==> src/rtl/lsu_pkg.sv <==
// Shared types and constants for the load/store unit: FSM states, default geometry, byte lanes.
package lsu_pkg;

    localparam int unsigned ADDR_W_DEF    = 16;
    localparam int unsigned DATA_W_DEF    = 16;
    localparam int unsigned MEM_DEPTH_DEF = 1024;

    localparam int unsigned LANE_W    = 8;
    localparam int unsigned LANE0_LSB = 0;
    localparam int unsigned LANE1_LSB = 8;

    typedef enum logic [2:0] {
        IDLE,
        LOAD,
        STORE,
        RMW_RD,
        RMW_WR,
        RESP
    } lsu_state_e;

endpackage

==> src/rtl/lsu_byte_merge.sv <==
// Byte-lane extraction with zero/sign extension for loads, and lane replacement for byte stores.
module lsu_byte_merge
    import lsu_pkg::*;
#(
    parameter int unsigned DATA_W = DATA_W_DEF
) (
    input  logic [DATA_W-1:0] i_word,
    input  logic              i_lane,
    input  logic              i_is_byte,
    input  logic              i_signed,
    input  logic [LANE_W-1:0] i_byte,
    output logic [DATA_W-1:0] o_load_data,
    output logic [DATA_W-1:0] o_merged
);

    logic [LANE_W-1:0] w_lane_byte;

    assign w_lane_byte = i_lane ? i_word[LANE1_LSB +: LANE_W] : i_word[LANE0_LSB +: LANE_W];

    always_comb begin
        o_load_data = i_word;
        if (i_is_byte) begin
            o_load_data = {{(DATA_W-LANE_W){i_signed & w_lane_byte[LANE_W-1]}}, w_lane_byte};
        end
        o_merged = i_word;
        if (i_lane) begin
            o_merged[LANE1_LSB +: LANE_W] = i_byte;
        end else begin
            o_merged[LANE0_LSB +: LANE_W] = i_byte;
        end
    end

endmodule

==> src/rtl/load_store_unit.sv <==
// Single-outstanding load/store unit: word/byte access to a word-addressed data memory.
// Define LSU_ALIGN_CHECK_EN to reject word accesses with an odd byte address.
module load_store_unit
    import lsu_pkg::*;
#(
    parameter int unsigned ADDR_W    = ADDR_W_DEF,
    parameter int unsigned DATA_W    = DATA_W_DEF,
    parameter int unsigned MEM_DEPTH = MEM_DEPTH_DEF
) (
    input  logic              clk,
    input  logic              reset,
    input  logic              req_valid,
    output logic              req_ready,
    input  logic              req_write,
    input  logic              req_byte,
    input  logic              req_signed,
    input  logic [ADDR_W-1:0] req_addr,
    input  logic [DATA_W-1:0] req_wdata,
    input  logic [2:0]        req_rd,
    output logic [ADDR_W-1:0] mem_address,
    output logic [DATA_W-1:0] mem_write_data,
    output logic              mem_write,
    output logic              mem_read,
    input  logic [DATA_W-1:0] mem_read_data,
    output logic              rsp_valid,
    input  logic              rsp_ready,
    output logic [DATA_W-1:0] rsp_rdata,
    output logic [2:0]        rsp_rd,
    output logic              rsp_is_load,
    output logic              rsp_err
);

    lsu_state_e        r_state;
    lsu_state_e        w_state_next;
    logic              r_is_load;
    logic              r_byte;
    logic              r_signed;
    logic              r_err;
    logic [ADDR_W-1:0] r_addr;
    logic [DATA_W-1:0] r_wdata;
    logic [DATA_W-1:0] r_word;
    logic [2:0]        r_rd;

    logic              w_accept;
    logic [31:0]       w_idx_ext;
    logic              w_oob;
    logic              w_misalign;
    logic              w_req_err;
    logic [ADDR_W-1:0] w_mem_idx;
    logic [DATA_W-1:0] w_load_data;
    logic [DATA_W-1:0] w_merged;

    assign w_accept  = req_valid & req_ready;
    assign w_idx_ext = 32'(req_addr[ADDR_W-1:1]);
    assign w_oob     = w_idx_ext >= MEM_DEPTH;
`ifdef LSU_ALIGN_CHECK_EN
    assign w_misalign = ~req_byte & req_addr[0];
`else
    assign w_misalign = 1'b0;
`endif
    assign w_req_err = w_oob | w_misalign;
    assign w_mem_idx = {1'b0, r_addr[ADDR_W-1:1]};

    lsu_byte_merge #(
        .DATA_W (DATA_W)
    ) u_byte_merge (
        .i_word      (r_word),
        .i_lane      (r_addr[0]),
        .i_is_byte   (r_byte),
        .i_signed    (r_signed),
        .i_byte      (r_wdata[LANE_W-1:0]),
        .o_load_data (w_load_data),
        .o_merged    (w_merged)
    );

    always_ff @(posedge clk or posedge reset) begin
        if (reset) begin
            r_state   <= IDLE;
            r_is_load <= 1'b0;
            r_byte    <= 1'b0;
            r_signed  <= 1'b0;
            r_err     <= 1'b0;
            r_addr    <= '0;
            r_wdata   <= '0;
            r_word    <= '0;
            r_rd      <= '0;
        end else begin
            r_state <= w_state_next;
            if (w_accept) begin
                r_is_load <= ~req_write;
                r_byte    <= req_byte;
                r_signed  <= req_signed;
                r_err     <= w_req_err;
                r_addr    <= req_addr;
                r_wdata   <= req_wdata;
                r_rd      <= req_rd;
            end
            if (r_state == LOAD || r_state == RMW_RD) begin
                r_word <= mem_read_data;
            end
        end
    end

    // Outputs decode from state only, so every strobe is zero in IDLE and RESP.
    always_comb begin
        w_state_next   = r_state;
        req_ready      = (r_state == IDLE) && !reset;
        mem_read       = 1'b0;
        mem_write      = 1'b0;
        mem_address    = '0;
        mem_write_data = '0;
        rsp_valid      = 1'b0;
        rsp_rdata      = '0;
        rsp_rd         = '0;
        rsp_is_load    = 1'b0;
        rsp_err        = 1'b0;
        unique case (r_state)
            IDLE: begin
                if (req_valid) begin
                    if (w_req_err) begin
                        w_state_next = RESP;
                    end else if (!req_write) begin
                        w_state_next = LOAD;
                    end else if (req_byte) begin
                        w_state_next = RMW_RD;
                    end else begin
                        w_state_next = STORE;
                    end
                end
            end
            LOAD: begin
                mem_read     = 1'b1;
                mem_address  = w_mem_idx;
                w_state_next = RESP;
            end
            STORE: begin
                mem_write      = 1'b1;
                mem_address    = w_mem_idx;
                mem_write_data = r_wdata;
                w_state_next   = RESP;
            end
            RMW_RD: begin
                mem_read     = 1'b1;
                mem_address  = w_mem_idx;
                w_state_next = RMW_WR;
            end
            RMW_WR: begin
                mem_write      = 1'b1;
                mem_address    = w_mem_idx;
                mem_write_data = w_merged;
                w_state_next   = RESP;
            end
            RESP: begin
                rsp_valid   = 1'b1;
                rsp_rdata   = (r_is_load && !r_err) ? w_load_data : '0;
                rsp_rd      = r_rd;
                rsp_is_load = r_is_load;
                rsp_err     = r_err;
                if (rsp_ready) begin
                    w_state_next = IDLE;
                end
            end
            default: w_state_next = IDLE;
        endcase
    end

endmodule

==> config.mk <==
export PLATFORM = ihp-sg13g2
export DESIGN_NAME = load_store_unit
export DESIGN_NICKNAME = d
export VERILOG_FILES = /design/src/rtl/lsu_pkg.sv /design/src/rtl/lsu_byte_merge.sv /design/src/rtl/load_store_unit.sv
export SDC_FILE = /design/constraint.sdc
export NUM_CORES = 1
export LEC_CHECK = 0
export ABC_AREA = 0
export BUFFER_PORTS_ARGS = -buffer_cell sg13g2_buf_2
export CAP_MARGIN = 20
export CELL_PAD_IN_SITES_DETAIL_PLACEMENT = 1
export CELL_PAD_IN_SITES_GLOBAL_PLACEMENT = 2
export CORE_ASPECT_RATIO = 1.25
export CORE_MARGIN = 24
export CORE_UTILIZATION = 37
export CTS_CLUSTER_SIZE = 4
export DETAILED_ROUTE_END_ITERATION = 8
export HOLD_SLACK_MARGIN = 0.08
export MAX_ROUTING_LAYER = Metal4
export PLACE_DENSITY = 0.95
export REMOVE_ABC_BUFFERS = 1
export SLEW_MARGIN = 10
export SYNTH_ARGS = -nofsm -noshare
export SYNTH_HDL_FRONTEND = slang
export SYNTH_SLANG_ARGS = --single-unit
==> constraint.sdc <==
create_clock -name clk -period 5.35 [get_ports clk]
set_input_delay 0.2675 -clock clk [delete_from_list [all_inputs] [get_ports clk]]
set_output_delay 0.2675 -clock clk [all_outputs]
set_load 0.005 [all_outputs]
==> impl_metrics.json, run 1 <==
{
  "cts.clk_slew.worst_paths_ns": 0.03,
  "violations": "fanout limit",
  "clock-root-buffer": "buf_4",
  "period_share_pct": 35.4,
  "path_cells": "nor2b_1, nand4_1, buf_1, buf_1, a21oi_1, buf_2",
  "cpLargestDelayFamily": "buffers and inverters",
  "yosysMostFrequentCell": "mux2_1",
  "r2r_setup_slack_ns": 3.81,
  "cts_setup_buffers": 0,
  "synth_area_per_cell_um2": 19.7,
  "p_leak_nw": 481,
  "pre_cts_slack_ns": 3.80,
  "start_kind": "flip-flop",
  "slew_violations": 0,
  "cp-end-kind": "output port",
  "dr.pass1.iters": 4,
  "critPathMostFrequentCell": "buf_1",
  "finalSetupTns_ns": 0,
  "rows": 35,
  "boundaryPins": 115,
  "drt_wl_total_um": 14600,
  "wire_per_inst_um": 34.6,
  "worst-path-buf-inv": 3,
  "synth_area_um2": 5560,
  "nNetsFinal": 477,
  "maxCapViolations": 0,
  "worst-slew-pin-transition_ns": 0.420,
  "worst_slack_ns": 3.45,
  "vdd_drop_max_mv": 2.06,
  "vias": 2496,
  "power_density_nw_per_um2": 274,
  "finalClockSkew_ns": 0.00382,
  "ctsHoldBuffers": 0,
  "cts_num_sinks": 58,
  "antenna_found_initial": 0,
  "track_usage_pct": 9.56,
  "diodes": 0,
  "synth_ff_type": "dfrbpq_1",
  "grt_first_pass_wirelength_um": 21300,
  "place_hpwl_um": 11800,
  "status": "finished with violations",
  "clock_path_buffers": 2,
  "final-hold-violation-count": 0,
  "drc": 0,
  "detail-route-antenna-nets": 0,
  "cts_max_level": 4,
  "synth_top_cell_by_area": "dfrbpq_1",
  "grt_overflow": 0,
  "drive_above_1_share_pct": 31.2,
  "setup_viol": 0,
  "ctsResizeCount": 0,
  "finalPower_mw": 1.90,
  "min_path_type": "primary input to flip-flop",
  "die_x_um": 158,
  "clk_latency_ns": 0.33,
  "cp_slowest_stage_delay_ns": 0.26,
  "numPortBuffers": 113,
  "grt_max_degree": 17,
  "viasPerCell": 5.90,
  "arrival_ns": 1.63,
  "multiInputGateArea_um2": 2370,
  "regArea_um2": 2840,
  "cts_tree": "done",
  "cp.required_ns": 5.08,
  "drv_fanout": 1,
  "max_slew_margin_pct": 83.3,
  "yosysUniqueCellTypes": 28,
  "yosys-top-cells-count": "64 x mux2_1, 58 x dfrbpq_1, 26 x and2_1",
  "rsz0062_at_grt": "no",
  "synth_area_leaders": "dfrbpq_1 51%, mux2_1 21%, and2_1 4.2%, a21oi_1 2.6%, a21o_1 2.5%",
  "hold_ws_ns": 0.122,
  "path_max_fanout": 8,
  "start_util_pct": 38.4,
  "areaGrowthSynthToFinish_pct": 24.8,
  "fmax_mhz": 527,
  "cts_buffers": 17,
  "grt_pass1_vias": 2783,
  "nWellTaps": 0,
  "die_y_um": 185,
  "synth_warnings": 1,
  "drt_iter0_drc": 97,
  "min_period_ns": 1.90,
  "fillers": 965,
  "ys_seq_area_share_pct": 51.1,
  "die_area_um2": 29200,
  "syn_inst": 282,
  "synth_top_area_share_pct": 51.1,
  "synth_seq_cells": 58,
  "place.gp.congestion": 0.710,
  "cp_slowest_cell": "dfrbpq_1",
  "core_um2": 14500,
  "path_class": "flip-flop to output port"
}
## kinds of logic (layout without fill, tap and decap cells)
group	after synthesis	after routing	synth area share [%]
simple gates	84	84	14.3
compound gates	40	40	7.40
flops	58	58	51.1
mux	64	64	20.9
buf+inv	35	176	6.26
other cells	1	1	0.130
## cell type report
| type | count | area share [%] |
|---|---|---|
| multi-input cells | 188 | 34.1 |
| flip-flops and latches | 58 | 40.9 |
| tie cells | 1 | 0.105 |
| clock buffers | 17 | 5.65 |
| repair buffers | 141 | 17.8 |
| clock inverters | 6 | 0.470 |
| inverters | 12 | 0.941 |
## flip-flops by register name, summed over array words and instances (netlist names)
name       flops
r_addr        16
r_byte         1
r_err          1
r_is_load      1
r_rd           3
r_signed       1
r_state        3
r_wdata       16
r_word        16
## metrics by stage
step	area [um^2]	cells	utilization, %
global route	6940	423	47.9
floorplan	5280	259	-
detailed placement	6500	399	44.9
CTS	6930	422	47.8
global placement	6500	399	44.9
finish	6940	423	47.9
## routing by layer
| layer | part of all wire [%] | vias to the layer above | GRT usage, % | wire length [um] |
|---|---|---|---|---|
| Metal1 | - | 1297 | - | - |
| Metal2 | 53 | 1164 | 17.0 | 7750 |
| Metal3 | 46 | 35 | 11.2 | 6690 |
| Metal4 | 1.2 | 0 | 0 | 173 |
| Metal5 | 0 | - | - | 0 |
## cells in the final DEF, fill, tap and decap left out, drive strengths merged, types with 4 or more instances in the layout
cell      n
dfrbpq   58
buf     157
and2     26
nor2      4
nand2    18
nand4     9
inv      18
and3      8
nand2b    8
mux2     64
a21o     11
a21oi    16
o21ai    10
## worst paths after layout
| check | startpoint | cells after the start | end |
|---|---|---|---|
| max in group asynchronous | reset | 5 | r_word[5]$_DFFE_PP0P_ |
| min in group asynchronous | reset | 3 | r_wdata[11]$_DFFE_PP0P_ |
| worst min register to register | r_addr[10]$_DFFE_PP0P_ | 1 | r_addr[10]$_DFFE_PP0P_ |
| worst min-delay path | mem_read_data[11] | 2 | r_word[11]$_DFFE_PP0P_ |
| worst max-delay path | r_state[2]$_DFFE_PP0P_ | 6 | rsp_rdata[6] |
| worst max register to register | r_state[2]$_DFFE_PP0P_ | 5 | r_addr[5]$_DFFE_PP0P_ |
## report_power, final
group          switching [mW]  total [mW]  internal (mW)
registers               0.109       0.987          0.878
logic                   0.243       0.560          0.316
clock network           0.129       0.357          0.228
Note: power is estimated with default switching activity, not from simulation.
==> run 2, diff against run 1 <==
--- a/config.mk
+++ b/config.mk
@@ -12,12 +12,12 @@
 export CELL_PAD_IN_SITES_GLOBAL_PLACEMENT = 2
 export CORE_ASPECT_RATIO = 1.25
 export CORE_MARGIN = 24
-export CORE_UTILIZATION = 37
+export CORE_UTILIZATION = 31
 export CTS_CLUSTER_SIZE = 4
 export DETAILED_ROUTE_END_ITERATION = 8
 export HOLD_SLACK_MARGIN = 0.08
 export MAX_ROUTING_LAYER = Metal4
-export PLACE_DENSITY = 0.95
+export PLACE_DENSITY = 0.91
 export REMOVE_ABC_BUFFERS = 1
 export SLEW_MARGIN = 10
 export SYNTH_ARGS = -nofsm -noshare
==> constraint.sdc (replaced) <==
create_clock -name clk -period 1.55 [get_ports clk]
set_input_delay 0.0775 -clock clk [delete_from_list [all_inputs] [get_ports clk]]
set_output_delay 0.0775 -clock clk [all_outputs]
set_load 0.005 [all_outputs]
==> impl_metrics.json, run 2 (synthesized netlist as in run 1, its figures left out) <==
{
  "setup_viol": 0,
  "detail-route-antenna-nets": 0,
  "dr_wl_metal3_um": 7280,
  "cts_num_sinks": 58,
  "min_path_type": "primary input to async pin",
  "drive_above_1_share_pct": 29.4,
  "drv_fanout": 1,
  "p_leak_nw": 588,
  "power_density_nw_per_um2": 919,
  "final_common_cell": "buf_2",
  "drt_iter0_drc": 65,
  "place_hpwl_um": 12200,
  "die_area_um2": 33200,
  "cts_max_level": 4,
  "arrival_ns": 1.34,
  "clock-root-buffer": "buf_8",
  "cp_slowest_cell": "dfrbpq_1",
  "die_y_um": 198,
  "numPortBuffers": 113,
  "cp-end-kind": "output port",
  "viasPerCell": 5.55,
  "core_um2": 17200,
  "fmax_mhz": 703,
  "start_util_pct": 32.4,
  "rows": 38,
  "cpLargestDelayFamily": "simple AND/OR/NAND/NOR gates",
  "finalClockSkew_ns": 0.00462,
  "path_class": "flip-flop to output port",
  "placed_cells": 404,
  "finalPower_mw": 7.62,
  "start_kind": "flip-flop",
  "place.gp.congestion": 0.719,
  "areaGrowthSynthToFinish_pct": 49.2,
  "stdcell_count": 486,
  "cts_tree": "done",
  "cp_slowest_stage_delay_ns": 0.27,
  "grt_overflow": 0,
  "status": "finished with violations",
  "diodes": 0,
  "clk_latency_ns": 0.29,
  "worst-slew-pin-transition_ns": 0.386,
  "vdd_drop_max_mv": 10.4,
  "cts_buffers": 17,
  "max_slew_margin_pct": 84.6,
  "drc": 0,
  "violations": "fanout limit",
  "fin_area_um2": 8300,
  "grt_max_degree": 17,
  "worst-path-buf-inv": 2,
  "slew_violations": 0,
  "wl_metal2_um": 9010,
  "placed_cell_area_um2": 6550,
  "boundaryPins": 115,
  "most-common-layout-cells": "119 x buf_2, 64 x mux2_1, 58 x dfrbpq_1",
  "antenna_found_initial": 0,
  "path_cells": "nor2b_2, buf_1, nand4_1, o21ai_1, buf_2",
  "cp.required_ns": 1.47,
  "maxCapViolations": 0,
  "drt_wl_total_um": 16300,
  "period_share_pct": 91.8,
  "path_max_fanout": 8,
  "cts.clk_slew.worst_paths_ns": 0.03,
  "vias": 2699,
  "postLayoutCoreUtil_pct": 48.3,
  "r2r_cells": 5,
  "final-hold-violation-count": 0,
  "grt_first_pass_wirelength_um": 24200,
  "path_depth": 5,
  "nNetsFinal": 540,
  "clock_path_buffers": 2,
  "dr.pass1.iters": 5,
  "rsz0062_at_grt": "no",
  "grt_pass1_vias": 3103,
  "metal4_length_um": 26,
  "die_x_um": 168,
  "wire_per_inst_um": 33.6,
  "track_usage_pct": 9.26,
  "min_period_ns": 1.42,
  "largestRegisters": "r_addr: 16 flops, r_wdata: 16 flops, r_word: 16 flops",
  "finalSetupTns_ns": 0,
  "nWellTaps": 0
}
-- run 2: cell types whose count changed in the layout (fill, tap and decap cells not counted), sizes merged --
cell | previous run | this run
buf | 157 | 164
dlygate4sd3 | 1 | 57
-- run 2: cell type report --
cell class | count | area (um^2)
tie cells | 1 | 7.26
multi-input cells | 188 | 2370
clock buffers | 17 | 749
clock inverters | 6 | 32.7
flip-flops and latches | 58 | 2840
repair buffers | 204 | 2230
fillers | 1115 | 8870
inverters | 12 | 67.1
-- run 2: per-layer routing --
metal	track usage (%)	share of wire, %	vias up
Metal1	-	-	1427
Metal2	16.8	55	1262
Metal3	10.6	45	10
Metal4	0	0.16	0
Metal5	-	0	-
-- run 2: tightest hold or removal path, delay by kind of cell --
| family | cells | cell delay, ns |
|---|---|---|
| buffers and inverters | 3 | 0.31 |
-- run 2: repair_timing --
item / CTS / global route
hold endpoints to repair: 56 / 0
hold buffers: 57 / 0
gates resized for setup: 1 / 5
setup buffers: 2 / 0
pin swaps: 1 / 0
setup endpoints to repair: 17 / 24
cloned: 0 / 0
-- run 2: power by group --
group	internal (mW)	total [mW]	switching [mW]
combinational	1.20	2.10	0.893
sequential	3.04	3.40	0.369
clock	1.55	2.12	0.572
total	5.79	7.62	1.83
-- run 2: metrics by stage --
| step | setup slack (ns) | hold WS [ns] |
|---|---|---|
| CTS | 0.0202 | 0.216 |
| floorplan | -1.61 | 0.171 |
| global route | 0.0259 | 0.234 |
| finish | 0.128 | 0.230 |
| detailed placement | 0.0695 | 0.252 |
| global placement | 0.169 | 0.245 |
-- run 2: worst paths after layout --
check / startpoint / endpoint / slack [ns]
setup reg to reg: r_state[2]$_DFFE_PP0P_ / r_addr[8]$_DFFE_PP0P_ / 0.30
min in group clk: reset / r_is_load$_DFFE_PP0P_ / 0.29
hold / removal: reset / r_wdata[3]$_DFFE_PP0P_ / 0.23
hold reg to reg: r_addr[3]$_DFFE_PP0P_ / r_addr[3]$_DFFE_PP0P_ / 0.31
setup / recovery: r_state[2]$_DFFE_PP0P_ / mem_write_data[4] / 0.13
max in group asynchronous: reset / r_state[1]$_DFFE_PP0P_ / 0.81
==> run 3, diff against run 2 <==
--- a/config.mk
+++ b/config.mk
@@ -12,12 +12,12 @@
 export CELL_PAD_IN_SITES_GLOBAL_PLACEMENT = 2
 export CORE_ASPECT_RATIO = 1.25
 export CORE_MARGIN = 24
-export CORE_UTILIZATION = 31
+export CORE_UTILIZATION = 25
 export CTS_CLUSTER_SIZE = 4
 export DETAILED_ROUTE_END_ITERATION = 8
 export HOLD_SLACK_MARGIN = 0.08
 export MAX_ROUTING_LAYER = Metal4
-export PLACE_DENSITY = 0.91
+export PLACE_DENSITY = 0.77
 export REMOVE_ABC_BUFFERS = 1
 export SLEW_MARGIN = 10
 export SYNTH_ARGS = -nofsm -noshare
==> constraint.sdc (replaced) <==
create_clock -name clk -period 1.55 [get_ports clk]
set_input_delay 0.2325 -clock clk [delete_from_list [all_inputs] [get_ports clk]]
set_output_delay 0.2325 -clock clk [all_outputs]
set_load 0.005 [all_outputs]
==> impl_metrics.json, run 3 (synthesized netlist as in run 1, its figures left out) <==
{
  "status": "finished with violations",
  "violations": "fanout limit",
  "finalClockSkew_ns": 0.00868,
  "most-common-layout-cells": "124 x buf_2, 64 x mux2_1, 56 x dfrbpq_1",
  "clock_path_buffers": 2,
  "grt_pass1_vias": 2850,
  "cp.required_ns": 1.32,
  "fmax_mhz": 689,
  "diodes": 0,
  "grt_first_pass_wirelength_um": 22200,
  "drt_iter0_drc": 100,
  "metal4_length_um": 36,
  "path_class": "flip-flop to output port",
  "die_y_um": 215,
  "clock-root-buffer": "buf_8",
  "dr_wl_metal3_um": 7290,
  "grt_max_degree": 17,
  "final-hold-violation-count": 0,
  "arrival_ns": 1.22,
  "grt_util_metal4_pct": 0,
  "clk_latency_ns": 0.29,
  "slew_violations": 0,
  "period_share_pct": 93.6,
  "drive_above_1_share_pct": 36.7,
  "grt-busiest-layer": "Metal2",
  "cp_slowest_cell": "dfrbpq_2",
  "multiInputGateArea_um2": 2380,
  "ctsHoldBuffers": 0,
  "detail-route-antenna-nets": 0,
  "place.gp.congestion": 0.695,
  "antenna_found_initial": 0,
  "nWellTaps": 0,
  "regArea_um2": 2840,
  "cp-end-kind": "output port",
  "max_slew_margin_pct": 88.9,
  "cts_tree": "done",
  "die_x_um": 181,
  "nNetsFinal": 485,
  "numPortBuffers": 113,
  "path_max_fanout": 8,
  "cp_slowest_stage_delay_ns": 0.23,
  "drt_wl_total_um": 15600,
  "vdd_drop_max_mv": 15.7,
  "dr.pass1.iters": 4,
  "metal3_usage_pct": 8.96,
  "cts_num_sinks": 58,
  "drv_fanout": 1,
  "setup_viol": 0,
  "cts.clk_slew.worst_paths_ns": 0.03,
  "p_leak_nw": 903,
  "largestRegisters": "r_addr: 16 flops, r_wdata: 16 flops, r_word: 16 flops",
  "whs_path_depth": 2,
  "rsz0062_at_grt": "no",
  "min_path_type": "primary input to flip-flop",
  "start_util_pct": 25.7,
  "r2r_cells": 5,
  "grt_overflow": 0,
  "track_usage_pct": 7.57,
  "drc": 0,
  "maxCapViolations": 0,
  "final_common_cell": "buf_2",
  "rows": 43,
  "cts_max_level": 4,
  "wl_metal2_um": 8270,
  "die_area_um2": 39000,
  "grtUsagemetal2_pct": 13.3,
  "wire_per_inst_um": 36.2,
  "power_density_nw_per_um2": 1020,
  "place_hpwl_um": 12700,
  "fillers": 1521,
  "hold_ws_ns": 0.112,
  "core_um2": 21600,
  "path_cells": "nor2b_2, nand4_1, buf_2, a21oi_1, buf_2",
  "areaGrowthSynthToFinish_pct": 33.7,
  "start_kind": "flip-flop",
  "cts_buffers": 17,
  "finalPower_mw": 7.57,
  "critPathMostFrequentCell": "buf_2",
  "viasPerCell": 5.78,
  "boundaryPins": 115,
  "worst-slew-pin-transition_ns": 0.278,
  "vias": 2493,
  "min_period_ns": 1.45
}
run 3: worst max-delay path, delay by kind of cell, from the launching register on:
kind,cells,cell delay (ns)
buffers and inverters,2,0.27
AOI/OAI and AO/OA,1,0.10
DFF,1,0.23
and+or+nand+nor,2,0.33
run 3: final timing paths:
kind / startpoint / end / slack (ns)
hold reg to reg: r_addr[12]$_DFFE_PP0P_ / r_addr[12]$_DFFE_PP0P_ / 0.32
min in group asynchronous: reset / r_wdata[8]$_DFFE_PP0P_ / 0.35
max in group asynchronous: reset / r_wdata[15]$_DFFE_PP0P_ / 0.65
setup / recovery: r_state[2]$_DFFE_PP0P_ / rsp_rdata[10] / 0.1
setup reg to reg: r_state[1]$_DFFE_PP0P_ / r_addr[8]$_DFFE_PP0P_ / 0.33
hold / removal: req_write / r_state[1]$_DFFE_PP0P_ / 0.11
run 3: metal layers:
metal,part of all wire [%],vias to the layer above
Metal5,0,-
Metal4,0.23,0
Metal3,47,10
Metal2,53,1169
Metal1,-,1314
run 3: layout make-up:
class | instances | area share, %
Sequential cell | 58 | 38.2
Multi-Input combinational cell | 188 | 32.0
Timing Repair Buffer | 149 | 18.2
Clock buffer | 17 | 10.1
Inverter | 12 | 0.902
Clock inverter | 6 | 0.439
Tie cell | 1 | 0.0976
run 3: power breakdown:
part	switching, mW	internal [mW]
Combinational	0.870	1.18
Sequential	0.352	3.04
Clock	0.581	1.55
Total	1.80	5.77
run 3: what timing repair did:
action	CTS	global route
setup buffers	2	1
pin swaps	1	2
endpoints found under the setup margin	38	40
resized for setup	5	13
run 3: through the flow:
step / setup TNS [ns] / area, um^2 / cells / setup WS, ns / utilization (%)
after floorplan: -70.27 / 5280 / 259 / -1.77 / -
after global placement: 0 / 6580 / 405 / 0.237 / 30.4
after detailed placement: 0 / 6580 / 405 / 0.195 / 30.4
after CTS: 0 / 7380 / 430 / 0.0110 / 34.2
after global routing: 0 / 7440 / 431 / 0.00875 / 34.4
final: 0 / 7440 / 431 / 0.0996 / 34.4
